[src/rtl/graphics_pkg.sv]
// rtl/graphics_pkg.sv - shared VGA timing constants, colour types and palette defaults
package graphics_pkg;

  localparam int VGA_H_ACTIVE = 640;
  localparam int VGA_H_FP     = 16;
  localparam int VGA_H_SYNC   = 96;
  localparam int VGA_H_BP     = 48;
  localparam int VGA_V_ACTIVE = 480;
  localparam int VGA_V_FP     = 10;
  localparam int VGA_V_SYNC   = 2;
  localparam int VGA_V_BP     = 33;

  localparam int DEF_COLOR_BITS = 2;

  typedef struct packed {
    logic [DEF_COLOR_BITS-1:0] r;
    logic [DEF_COLOR_BITS-1:0] g;
    logic [DEF_COLOR_BITS-1:0] b;
  } rgb_t;

  // Raster signals carried down the delay line; syncs are active-high here.
  typedef struct packed {
    logic hs;
    logic vs;
    logic de;
  } raster_t;

  localparam rgb_t WHITE = '1;
  localparam rgb_t BLACK = '0;

  function automatic rgb_t pack_rgb(input logic [DEF_COLOR_BITS-1:0] r,
                                    input logic [DEF_COLOR_BITS-1:0] g,
                                    input logic [DEF_COLOR_BITS-1:0] b);
    rgb_t c;
    c.r = r;
    c.g = g;
    c.b = b;
    return c;
  endfunction

endpackage

[src/rtl/graphics_layer_mixer_vga_timing.sv]
// rtl/graphics_layer_mixer_vga_timing.sv - raster counters, display enable, raw syncs and frame start
module vga_timing
  import graphics_pkg::*;
#(
  parameter int H_ACTIVE = VGA_H_ACTIVE,
  parameter int H_FP     = VGA_H_FP,
  parameter int H_SYNC   = VGA_H_SYNC,
  parameter int H_BP     = VGA_H_BP,
  parameter int V_ACTIVE = VGA_V_ACTIVE,
  parameter int V_FP     = VGA_V_FP,
  parameter int V_SYNC   = VGA_V_SYNC,
  parameter int V_BP     = VGA_V_BP
) (
  input  logic       clk,
  input  logic       reset,
  output logic [9:0] hpos_o,
  output logic [9:0] vpos_o,
  output logic       display_on_o,
  output logic       hsync_raw_o,
  output logic       vsync_raw_o,
  output logic       frame_start_o
);

  localparam int H_TOTAL = H_ACTIVE + H_FP + H_SYNC + H_BP;
  localparam int V_TOTAL = V_ACTIVE + V_FP + V_SYNC + V_BP;

  generate
    if (H_TOTAL > 1024 || V_TOTAL > 1024) begin : g_bad_timing
      $error("vga_timing: raster totals exceed the 10-bit counters");
    end
  endgenerate

  logic [9:0] hpos_q, hpos_d;
  logic [9:0] vpos_q, vpos_d;

  always_comb begin
    hpos_d = hpos_q + 10'd1;
    vpos_d = vpos_q;
    if (hpos_q == 10'(H_TOTAL - 1)) begin
      hpos_d = '0;
      vpos_d = (vpos_q == 10'(V_TOTAL - 1)) ? 10'd0 : vpos_q + 10'd1;
    end
  end

  always_ff @(posedge clk) begin
    if (reset) begin
      hpos_q <= '0;
      vpos_q <= '0;
    end else begin
      hpos_q <= hpos_d;
      vpos_q <= vpos_d;
    end
  end

  assign hpos_o        = hpos_q;
  assign vpos_o        = vpos_q;
  assign display_on_o  = (32'(hpos_q) < H_ACTIVE) && (32'(vpos_q) < V_ACTIVE);
  assign hsync_raw_o   = (32'(hpos_q) >= H_ACTIVE + H_FP) && (32'(hpos_q) < H_ACTIVE + H_FP + H_SYNC);
  assign vsync_raw_o   = (32'(vpos_q) >= V_ACTIVE + V_FP) && (32'(vpos_q) < V_ACTIVE + V_FP + V_SYNC);
  assign frame_start_o = (hpos_q == 10'd0) && (vpos_q == 10'd0);

endmodule

[src/rtl/graphics_layer_mixer.sv]
// rtl/graphics_layer_mixer.sv - priority layer resolve into a run-time palette with latency-matched syncs
module graphics_layer_mixer
  import graphics_pkg::*;
#(
  parameter int H_ACTIVE   = VGA_H_ACTIVE,
  parameter int H_FP       = VGA_H_FP,
  parameter int H_SYNC     = VGA_H_SYNC,
  parameter int H_BP       = VGA_H_BP,
  parameter int V_ACTIVE   = VGA_V_ACTIVE,
  parameter int V_FP       = VGA_V_FP,
  parameter int V_SYNC     = VGA_V_SYNC,
  parameter int V_BP       = VGA_V_BP,
  parameter int SYNC_NEG   = 1,
  parameter int NUM_LAYERS = 4,
  parameter int COLOR_BITS = DEF_COLOR_BITS,
  parameter int LAYER_LAT  = 0,
  parameter int CONV       = 0
) (
  input  logic                                 clk,
  input  logic                                 reset,
  input  logic [NUM_LAYERS-1:0]                i_layer_hit,
  input  logic                                 i_pal_we,
  input  logic [$clog2(NUM_LAYERS+1)-1:0]      i_pal_addr,
  input  logic [3*COLOR_BITS-1:0]              i_pal_data,
  output logic [9:CONV]                        o_hpos,
  output logic [9:CONV]                        o_vpos,
  output logic                                 o_frame_start,
  output logic                                 o_hsync,
  output logic                                 o_vsync,
  output logic [COLOR_BITS-1:0]                o_red,
  output logic [COLOR_BITS-1:0]                o_green,
  output logic [COLOR_BITS-1:0]                o_blue
);

  localparam int AW = $clog2(NUM_LAYERS + 1);
  localparam int CW = 3 * COLOR_BITS;

  logic [9:0] hpos, vpos;
  raster_t    raw, dly;

  vga_timing #(
    .H_ACTIVE(H_ACTIVE), .H_FP(H_FP), .H_SYNC(H_SYNC), .H_BP(H_BP),
    .V_ACTIVE(V_ACTIVE), .V_FP(V_FP), .V_SYNC(V_SYNC), .V_BP(V_BP)
  ) u_timing (
    .clk          (clk),
    .reset        (reset),
    .hpos_o       (hpos),
    .vpos_o       (vpos),
    .display_on_o (raw.de),
    .hsync_raw_o  (raw.hs),
    .vsync_raw_o  (raw.vs),
    .frame_start_o(o_frame_start)
  );

  assign o_hpos = hpos[9:CONV];
  assign o_vpos = vpos[9:CONV];

  // Raster signals follow the renderers' pipeline so they meet i_layer_hit in step.
  generate
    if (LAYER_LAT == 0) begin : g_no_dly
      assign dly = raw;
    end else begin : g_dly
      raster_t pipe_q [LAYER_LAT];
      always_ff @(posedge clk) begin
        if (reset) begin
          for (int i = 0; i < LAYER_LAT; i++) pipe_q[i] <= '0;
        end else begin
          pipe_q[0] <= raw;
          for (int i = 1; i < LAYER_LAT; i++) pipe_q[i] <= pipe_q[i-1];
        end
      end
      assign dly = pipe_q[LAYER_LAT-1];
    end
  endgenerate

  logic [AW-1:0] win_idx;
  logic [CW-1:0] pal_q [NUM_LAYERS+1];
  logic [CW-1:0] color_d, color_q;
  logic          hs_q, vs_q;

  always_comb begin
    win_idx = AW'(NUM_LAYERS);
    for (int k = NUM_LAYERS - 1; k >= 0; k--) begin
      if (i_layer_hit[k]) win_idx = AW'(k);
    end
  end

  assign color_d = dly.de ? pal_q[win_idx] : '0;

  always_ff @(posedge clk) begin
    if (reset) begin
      color_q <= '0;
      hs_q    <= 1'b0;
      vs_q    <= 1'b0;
    end else begin
      color_q <= color_d;
      hs_q    <= dly.hs;
      vs_q    <= dly.vs;
    end
  end

  // Layers default to white, background to black; out-of-range writes are dropped.
  always_ff @(posedge clk) begin
    if (reset) begin
      for (int k = 0; k <= NUM_LAYERS; k++) pal_q[k] <= (k == NUM_LAYERS) ? '0 : '1;
    end else if (i_pal_we && (int'(i_pal_addr) <= NUM_LAYERS)) begin
      pal_q[i_pal_addr] <= i_pal_data;
    end
  end

  assign o_hsync = (SYNC_NEG != 0) ? ~hs_q : hs_q;
  assign o_vsync = (SYNC_NEG != 0) ? ~vs_q : vs_q;
  assign o_red   = color_q[CW-1 -: COLOR_BITS];
  assign o_green = color_q[2*COLOR_BITS-1 -: COLOR_BITS];
  assign o_blue  = color_q[COLOR_BITS-1:0];

endmodule

[config.mk]
export PLATFORM = ihp-sg13g2
export DESIGN_NAME = graphics_layer_mixer
export DESIGN_NICKNAME = d
export VERILOG_FILES = /design/src/rtl/graphics_pkg.sv /design/src/rtl/graphics_layer_mixer_vga_timing.sv /design/src/rtl/graphics_layer_mixer.sv
export SDC_FILE = /design/constraint.sdc
export NUM_CORES = 1
export LEC_CHECK = 0
export BUFFER_PORTS_ARGS = -buffer_cell sg13g2_buf_2
export CAP_MARGIN = 15
export CORE_MARGIN = 20
export CORE_UTILIZATION = 59
export CTS_CLUSTER_DIAMETER = 100
export DETAILED_ROUTE_END_ITERATION = 10
export GPL_ROUTABILITY_DRIVEN = 0
export GPL_TIMING_DRIVEN = 0
export PLACE_DENSITY_LB_ADDON = 0.2
export SYNTH_ARGS = -nofsm -noshare
export SYNTH_HDL_FRONTEND = slang
export SYNTH_SLANG_ARGS = --single-unit
[constraint.sdc]
create_clock -name clk -period 2.2 [get_ports clk]
set_input_delay 0.44 -clock clk [delete_from_list [all_inputs] [get_ports clk]]
set_output_delay 0.44 -clock clk [all_outputs]
set_load 0.01 [all_outputs]
==> results of run 1 <==
worst max-delay path, stage by stage, from the launching register on:
cell and delay [ns]:
dfrbpq_1 0.17, buf_1 0.07, buf_1 0.13, nor4_1 0.18
nand4_1 0.14, nor4_1 0.13, buf_2 0.13
metal layers:
metal   vias to the layer above  track usage [%]
Metal5                        -                0
Metal4                        2                0
Metal3                       80             12.5
Metal2                     1101             20.5
Metal1                     1326                -
registers in the layout (all words and copies together) (netlist names):
register and count:
u_timing.vpos_o 10, vs_q 1, pal_q 30, hs_q 1, color_q 6, u_timing.hpos_o 10
stage by stage:
step / hold slack (ns) / setup slack, ns
floorplan: 0.272 / 0.969
CTS: 0.264 / 0.473
global placement: 0.289 / 0.794
finish: 0.275 / 0.481
detailed placement: 0.291 / 0.643
global route: 0.247 / 0.370
path summary, 6_finish.rpt:
path                 startpoint                  to  slack [ns]  cells after the start
max          u_timing.vpos_o[3]       o_frame_start        0.48                      6
min               i_pal_data[3]         pal_q[4][3]        0.28                      3
max reg2reg  u_timing.vpos_o[2]  u_timing.vpos_o[6]        0.91                      5
min reg2reg         pal_q[4][3]         pal_q[4][3]        0.30                      2
final cells by class:
type                    count  area [um2]  share of cell area [%]
plain buffers              14         109                    1.67
tie cells                  58         421                    6.46
clock inverters             6        32.7                   0.501
inverters                  17        92.5                    1.42
flip-flops and latches     58        2840                    43.6
multi-input cells         217        2140                    32.9
clock buffers              17         392                    6.01
repair buffers             57         490                    7.51
layout by cell type (no fill, tap or decap), types with 14 or more instances in the layout:
master / count
nand2b_1: 14
inv_1: 23
nor2_1: 22
o21ai_1: 34
dfrbpq_1: 58
buf_1: 28
buf_8: 16
a21oi_1: 23
tiehi: 58
nor3_1: 23
nand2_1: 24
buf_2: 42
power groups by stage:
stage	combinational (W)	clock [W]	sequential [W]
floorplan	0.0000592	0	0.00143
global placement	0.000100	0	0.00143
detailed placement	0.000112	0	0.00142
CTS	0.000113	0.000869	0.00141
global route	0.000128	0.000916	0.00141
finish	0.000114	0.000859	0.00141
cell families (layout without fill, tap and decap cells):
logic type / Yosys count / count (layout) / synth area share, %
and+or+nand+nor: 139 / 139 / 24.9
AOI/OAI and AO/OA: 60 / 60 / 10.7
DFF: 58 / 58 / 54.7
buffers and inverters: 31 / 111 / 3.88
xor gates and xnor gates: 9 / 9 / 2.52
muxes: 9 / 9 / 3.14
other: 1 / 58 / 0.140
==> flow_summary.json, run 1 <==
{
  "start_util_pct": 61.2,
  "fin_crit_ns": 1.72,
  "violations": "max-fanout violations",
  "antenna_found_initial": 0,
  "power.total_w": 0.00239,
  "metal2_length_mm": 5.17,
  "route.metal3.wl_mm": 4.38,
  "highest_layer": "Metal5",
  "core-area_um2": 8490,
  "fmax_mhz": 582,
  "htree_levels": 4,
  "cts_tree": "built",
  "ys_warn_count": 3,
  "n_fill_cell": 383,
  "post-route-util_pct": 76.8,
  "grt_max_degree": 17,
  "die_w_um": 134,
  "hp-class": "input pin to register",
  "yosys-top-cells-area": "dfrbpq_1 (55%), o21ai_1 (5.9%), a21oi_1 (4.0%)",
  "leakagePower_nw": 160,
  "p_clk_share_pct": 36.0,
  "rsz0062_at_grt": "no",
  "synth.distinct_cells": 30,
  "portBuffers": 42,
  "clock_latency_ns": 0.33,
  "die_y_um": 134,
  "setup_tns_ns": 0,
  "synth_ff_type": "dfrbpq_1",
  "finalSetupViolations": 0,
  "hold_viol": 0,
  "metal4RoutedLength_um": 354,
  "dieArea_um2": 17900,
  "wl_per_cell_um": 22.4,
  "synthCells": 307,
  "grt_pass1_vias": 2487,
  "cts_buffers": 17,
  "cts-root-buf": "buf_4",
  "place_area_um2": 6100,
  "grt-ovfl-total": 0,
  "vdd_drop_max_uv": 2800,
  "wirelength_mm": 9.93,
  "dr.pass1.iters": 4,
  "vias": 2509,
  "post-synth-top-count-cell": "dfrbpq_1",
  "worst_slew_pin_slew_ns": 0.338,
  "io-pin-count": 45,
  "final_cell_area_um2": 6520,
  "path_clk_slew_ns": 0.03,
  "drv_fanout": 1,
  "clock_path_buffers": 2,
  "diodes": 0,
  "first_iter_violations": 207,
  "synth.top_cells.by_count": "dfrbpq_1 (58), o21ai_1 (34), nand2_1 (24)",
  "drc": 0,
  "intPower_w": 0.00200,
  "combPwrFrac_pct": 4.8,
  "power.switching_w": 0.000388,
  "area.growth.synth_to_final_pct": 25.6,
  "cts_resized": 0,
  "dp_hpwl_mm": 7.78,
  "dp.cells": 421,
  "cp_max_fo": 8,
  "syn-cell-area_um2": 5190,
  "path_class": "register to primary output",
  "yosysTopAreaCell": "dfrbpq_1",
  "tap_cells": 0,
  "layout.cells.non_filler": 444,
  "period_share_pct": 78.1,
  "fin_skew_ns": 0.00241,
  "postRouteAntennaNets": 0,
  "sw_frac_of_total_pct": 16.3,
  "cap_viol_max_count": 0,
  "cp.required_ns": 1.76,
  "synth_top_area_share_pct": 54.7,
  "fin_nets": 456,
  "endpoint_kind": "primary output",
  "postSynthAreaPerCell_um2": 16.9,
  "status": "complete, but fails checks",
  "drive_above_1_share_pct": 14.2,
  "pwr-share-seq_pct": 59.2,
  "fp-row-count": 24,
  "viasPerCell": 5.65,
  "relSlewSlack_pct": 86.5,
  "critPathLaunchType": "register",
  "cts_sinks": 58,
  "power_density_nw_per_um2": 366,
  "hold_buffers": 0,
  "grt_usage_pct": 8.01,
  "cts_setup_buffers": 0,
  "ys_seq_area_share_pct": 54.7,
  "drv_slew": 0,
  "cp.arrival_ns": 1.28,
  "ys_seq_elements": 58,
  "grt_first_pass_wirelength_mm": 15.5
}
No activity file was read; power rests on OpenSTA's default activity.
==> run 2: changes to the inputs <==
--- a/config.mk
+++ b/config.mk
@@ -5,10 +5,11 @@
 export SDC_FILE = /design/constraint.sdc
 export NUM_CORES = 1
 export LEC_CHECK = 0
+export ABC_AREA = 1
 export BUFFER_PORTS_ARGS = -buffer_cell sg13g2_buf_2
 export CAP_MARGIN = 15
 export CORE_MARGIN = 20
-export CORE_UTILIZATION = 59
+export CORE_UTILIZATION = 55
 export CTS_CLUSTER_DIAMETER = 100
 export DETAILED_ROUTE_END_ITERATION = 10
 export GPL_ROUTABILITY_DRIVEN = 0
==> constraint.sdc (replaced) <==
create_clock -name clk -period 1.63 [get_ports clk]
set_input_delay 0.326 -clock clk [delete_from_list [all_inputs] [get_ports clk]]
set_output_delay 0.326 -clock clk [all_outputs]
set_load 0.01 [all_outputs]
==> run 2 against run 1 <==
  * The run still ends with max-fanout violations unresolved
  * Setup slack got worse by 0.25 ns
  * Sequential share of layout area shrank 0.19 points
  * Global-route usage shrank 0.17 points
  * Highest routed layer unchanged
==> flow_summary.json, run 2 <==
{
  "finalSetupViolations": 0,
  "drive_above_1_share_pct": 16.0,
  "grt_usage_pct": 7.83,
  "cp.required_ns": 1.30,
  "power.total_w": 0.00322,
  "ys_warn_count": 3,
  "die_w_um": 138,
  "grt-ovfl-total": 0,
  "synth_ff_type": "dfrbpq_1",
  "viasPerCell": 5.35,
  "cap_viol_max_count": 0,
  "htree_levels": 4,
  "first_iter_violations": 208,
  "period_share_pct": 85.8,
  "antenna_found_initial": 0,
  "relSlewSlack_pct": 84.8,
  "critPathLaunchType": "register",
  "path_class": "register to primary output",
  "grt_pass1_vias": 2622,
  "crit_path_cell_trace": "nor3_1 > nand4_1 > nor3_1 > buf_2",
  "hp-class": "input pin to register",
  "status": "complete, but fails checks",
  "drv_fanout": 1,
  "path_clk_slew_ns": 0.03,
  "largest_register_ffs": 30,
  "vdd_drop_max_uv": 4640,
  "fin_nets": 498,
  "hold_buffers": 0,
  "yosysTopAreaCell": "dfrbpq_1",
  "synth_top_area_share_pct": 54.0,
  "ys_seq_elements": 58,
  "cp.arrival_ns": 1.07,
  "synth.distinct_cells": 27,
  "cts-root-buf": "buf_4",
  "io-pin-count": 45,
  "start_util_pct": 57.1,
  "cp_max_fo": 7,
  "ys_seq_area_share_pct": 54.0,
  "fp-row-count": 25,
  "wl_per_cell_um": 21.3,
  "final_cell_area_um2": 6550,
  "cts_resized": 0,
  "fin_skew_ns": 0.0124,
  "synthCells": 355,
  "cts_sinks": 58,
  "largest-register": "pal_q",
  "layout_commonest_cell": "inv_1",
  "cts_buffers": 17,
  "place_area_um2": 6130,
  "dp_hpwl_mm": 8.04,
  "tap_cells": 0,
  "crit_path_top_delay_cell": "dfrbpq_1",
  "drc": 0,
  "dieArea_um2": 19000,
  "cp_common_cell": "nor3_1",
  "layout_common_cells": "inv_1 (63), nor2_1 (61), dfrbpq_1 (58), tiehi (58), nand2_1 (52)",
  "cts_tree": "built",
  "synth.top_cells.by_count": "nor2_1 (61), dfrbpq_1 (58), inv_1 (57)",
  "wirelength_mm": 10.3,
  "fin_crit_ns": 1.40,
  "postRouteAntennaNets": 0,
  "cts_setup_buffers": 0,
  "fmax_mhz": 715,
  "power_density_nw_per_um2": 491,
  "drv_slew": 0,
  "grt_max_degree": 17,
  "dr.pass1.iters": 4,
  "clock_path_buffers": 2,
  "leakagePower_nw": 198,
  "vias": 2601,
  "yosys-top-cells-area": "dfrbpq_1 (54%), nor2_1 (8.4%), nand2_1 (7.2%)",
  "n_fill_cell": 454,
  "worst_slew_pin_slew_ns": 0.380,
  "grt_first_pass_wirelength_mm": 16.5,
  "clock_latency_ns": 0.33,
  "post-synth-top-count-cell": "nor2_1",
  "violations": "max-fanout violations",
  "hold_viol": 0,
  "setup_tns_ns": 0,
  "portBuffers": 44,
  "syn-cell-area_um2": 5260,
  "core-area_um2": 9210,
  "postSynthAreaPerCell_um2": 14.8,
  "diodes": 0,
  "die_y_um": 138,
  "post-route-util_pct": 71.1,
  "area.growth.synth_to_final_pct": 24.5,
  "endpoint_kind": "primary output",
  "slowest_delay_ns": 0.24,
  "rsz0062_at_grt": "no"
}
-- run 2: per-layer routing --
metal	vias up	part of all wire, %	wire length, um	track usage [%]
Metal2	1133	54	5610	20.5
Metal1	1400	-	-	-
Metal3	65	42	4370	11.9
Metal4	3	3.0	314	0
Metal5	-	0.28	29	0
-- run 2: power by group --
| group | internal (W) | switching, W |
|---|---|---|
| registers | 0.00189 | 0.00000927 |
| logic | 0.0000508 | 0.000105 |
| clock network | 0.000748 | 0.000411 |
-- run 2: final cells by class --
cell class	instances	area [um2]	area share, %
flip-flops and latches	58	2840	43.4
multi-input cells	231	2030	31.0
repair buffers	51	450	6.87
tie cells	58	421	6.43
clock buffers	17	392	5.98
inverters	59	325	4.96
plain buffers	6	56.2	0.859
clock inverters	6	32.7	0.499
-- run 2: through the flow --
stage / cells / setup WS, ns / hold WS (ns)
3_5_place_dp: 463 / 0.0383 / 0.284
5_1_grt: 486 / 0.0719 / 0.183
2_1_floorplan: 412 / 0.527 / 0.268
6_report: 486 / 0.231 / 0.204
4_1_cts: 486 / 0.205 / 0.184
3_3_place_gp: 456 / 0.200 / 0.279
-- run 2: logic make-up (layout without fill, tap and decap cells) --
group | count (synthesis) | in the layout | synth area share [%]
and+or+nand+nor | 174 | 174 | 27.9
buffers and inverters | 65 | 139 | 7.24
DFF | 58 | 58 | 54.0
AOI/OAI and AO/OA | 54 | 54 | 9.85
xor gates and xnor gates | 3 | 3 | 0.828
other | 1 | 58 | 0.138
-- run 2: critical path, delay by kind of cell (launching register included) --
kind	cells	cell delay, ns
buf+inv	1	0.12
flops	1	0.24
simple gates	3	0.40
-- run 2: path summary, 6_finish.rpt --
| check | slack [ns] | startpoint | to | cells past startpoint |
|---|---|---|---|---|
| hold / removal | 0.20 | i_pal_data[0] | pal_q[4][0] | 3 |
| setup / recovery | 0.23 | u_timing.vpos_o[9] | o_frame_start | 4 |
| setup reg to reg | 0.24 | u_timing.hpos_o[0] | u_timing.vpos_o[8] | 7 |
| hold reg to reg | 0.30 | pal_q[1][4] | pal_q[1][4] | 2 |
==> run 3: changes to the inputs <==
--- a/config.mk
+++ b/config.mk
@@ -17,4 +17,5 @@
 export PLACE_DENSITY_LB_ADDON = 0.2
 export SYNTH_ARGS = -nofsm -noshare
 export SYNTH_HDL_FRONTEND = slang
+export SYNTH_HIERARCHICAL = 1
 export SYNTH_SLANG_ARGS = --single-unit
==> run 3 against run 2 <==
  * Critical path type unchanged
  * Highest routed layer is now Metal4
  * The flow still finishes with violations (max-fanout violations)
  * Non-clock buffer count down 4
  * Area after synthesis up 0.34%
  * Via count down 0.38%
  * Combinational power about the same
  * Maximum frequency down 5.4%
  * Global-route usage down 0.19 points
  * Worst hold slack better by 0.076 ns
  * Register-to-register slack worse by 0.02 ns
  * Utilization up 0.32 points
  * Setup slack worse by 0.079 ns
  * Die area up 0.25%
  * Clock power about the same
==> flow_summary.json, run 3 <==
{
  "status": "complete, but fails checks",
  "violations": "max-fanout violations",
  "cpLargestDelayFamily": "simple AND/OR/NAND/NOR gates",
  "cp.arrival_ns": 1.15,
  "first_iter_violations": 144,
  "period_share_pct": 90.7,
  "synth_top_area_share_pct": 53.8,
  "layout_common_cells": "inv_1 (69), dfrbpq_1 (58), tiehi (58)",
  "synthCells": 346,
  "relSlewSlack_pct": 84.3,
  "synth.top_cells.by_count": "inv_1 (63), dfrbpq_1 (58), nand2_1 (52)",
  "cts_tree": "built",
  "dieArea_um2": 19000,
  "synth.distinct_cells": 26,
  "fin_hold_ws_ns": 0.279,
  "dr.pass1.iters": 4,
  "finalSetupViolations": 0,
  "vias": 2591,
  "postSynthAreaPerCell_um2": 15.3,
  "worstRegToRegCells": 10,
  "drv_fanout": 1,
  "fin_nets": 489,
  "path_clk_slew_ns": 0.03,
  "die_y_um": 138,
  "portBuffers": 44,
  "cp.buffers_inverters": 2,
  "rsz0062_at_grt": "no",
  "largest_register_ffs": 30,
  "viasPerCell": 5.43,
  "vdd_drop_max_uv": 2800,
  "cp.required_ns": 1.30,
  "largest-register": "pal_q",
  "endpoint_kind": "primary output",
  "path_class": "register to primary output",
  "io-pin-count": 45,
  "worst_slew_pin_slew_ns": 0.395,
  "critPathLaunchType": "register",
  "core-area_um2": 9210,
  "fp-row-count": 25,
  "wl_per_cell_um": 21.2,
  "crit_path_cell_trace": "nand2b_1 > inv_1 > nand4_1 > nor4_1 > buf_2",
  "wirelength_mm": 10.1,
  "grt_usage_pct": 7.64,
  "ys_seq_elements": 58,
  "ys_warn_count": 6,
  "place_area_um2": 6130,
  "hold_path_depth": 3,
  "postRouteAntennaNets": 0,
  "drv_slew": 0,
  "crit_path_top_delay_cell": "dfrbpq_1",
  "area.growth.synth_to_final_pct": 24.6,
  "cp_max_fo": 5,
  "ys_seq_area_share_pct": 53.8,
  "cts-root-buf": "buf_4",
  "power_density_nw_per_um2": 488,
  "antenna_found_initial": 0,
  "fin_skew_ns": 0.00521,
  "cap_viol_max_count": 0,
  "grt_max_degree": 17,
  "yosysTopAreaCell": "dfrbpq_1",
  "hp-class": "input pin to register",
  "cp.depth": 5,
  "htree_levels": 4,
  "grt_first_pass_wirelength_mm": 16.0,
  "setup_tns_ns": 0,
  "drive_above_1_share_pct": 18.0,
  "cts_sinks": 58,
  "clock_latency_ns": 0.33,
  "dp_hpwl_mm": 7.72,
  "dp.cells": 452,
  "yosys-top-cells-area": "dfrbpq_1 (54%), nand2_1 (7.1%), inv_1 (6.5%)",
  "clock_path_buffers": 2,
  "grt_pass1_vias": 2522,
  "die_w_um": 138,
  "grt-ovfl-total": 0,
  "fmax_mhz": 677,
  "hold_viol": 0,
  "syn-cell-area_um2": 5280,
  "slowest_delay_ns": 0.21,
  "synth_ff_type": "dfrbpq_1",
  "layout_commonest_cell": "inv_1",
  "fin_crit_ns": 1.48,
  "final_cell_area_um2": 6580,
  "start_util_pct": 57.3,
  "layout.cells.non_filler": 477,
  "post-synth-top-count-cell": "inv_1",
  "leakagePower_nw": 200,
  "cts_buffers": 17,
  "drc": 0,
  "tap_cells": 0,
  "diodes": 0
}
run 3: cell count changes in the layout (fill, tap and decap cells not counted), moves of 5 or more:
cell     previous run  this run
nor2_1             61        22
a22oi_1            13        25
nand3_1            16        26
inv_1              63        69
o21ai_1            20        14
nor2_2              1         6
nor3_1             18        13
run 3: path summary, 6_finish.rpt:
path | slack, ns | start | end
hold reg to reg | 0.29 | pal_q[4][4] | pal_q[4][4]
setup reg to reg | 0.22 | u_timing/hpos_o[1] | u_timing/vpos_o[0]
hold / removal | 0.28 | i_pal_data[4] | pal_q[3][4]
setup / recovery | 0.15 | u_timing/vpos_o[1] | o_frame_start
run 3: kinds of logic after synthesis:
logic type      count (synthesis)  synth area share [%]
simple gates                  154                  26.1
buf+inv                        69                  7.42
flops                          58                  53.8
compound gates                 56                  10.5
xor+xnor                        7                  1.92
other cells                     2                 0.275
run 3: layout make-up:
cell class              instances  area, um2
flip-flops and latches         58       2840
fillers                       441       2630
multi-input cells             217       2040
repair buffers                 52        457
tie cells                      58        421
clock buffers                  17        392
inverters                      68        383
clock inverters                 6       32.7
plain buffers                   1       9.07
run 3: repair_timing:
action,4_1_cts,5_1_grt
setup buffers,0,2
setup endpoints to repair,0,3
resized for setup,0,1
hold buffers,0,0
run 3: through the flow:
| stage | util (%) | setup WS (ns) | total power [W] |
|---|---|---|---|
| 3_3_place_gp | 66.1 | 0.263 | 0.00206 |
| 4_1_cts | 71.2 | 0.0952 | 0.00323 |
| 5_1_grt | 71.4 | 0.0372 | 0.00332 |
| 2_1_floorplan | - | 0.553 | 0.00200 |
| 3_5_place_dp | 66.6 | 0.124 | 0.00206 |
| 6_report | 71.4 | 0.152 | 0.00321 |
run 3: worst reg2reg max path, delay by kind of cell (launching register included):
kind / cells / stage delay (ns)
DFF: 1 / 0.21
and+or+nand+nor: 8 / 0.74
buffers and inverters: 2 / 0.35
run 3: report_power, final:
group | switching (W) | internal [W] | total [W]
combinational | 0.000107 | 0.0000508 | 0.000158
clock | 0.000411 | 0.000749 | 0.00116
sequential | 0.00000876 | 0.00188 | 0.00189
run 3: per-layer routing:
metal	track usage [%]	routed length, um	vias up
Metal3	10.6	4120	77
Metal2	21.2	5460	1121
Metal4	0.0977	561	0
Metal1	-	-	1393
Metal5	0	0	-
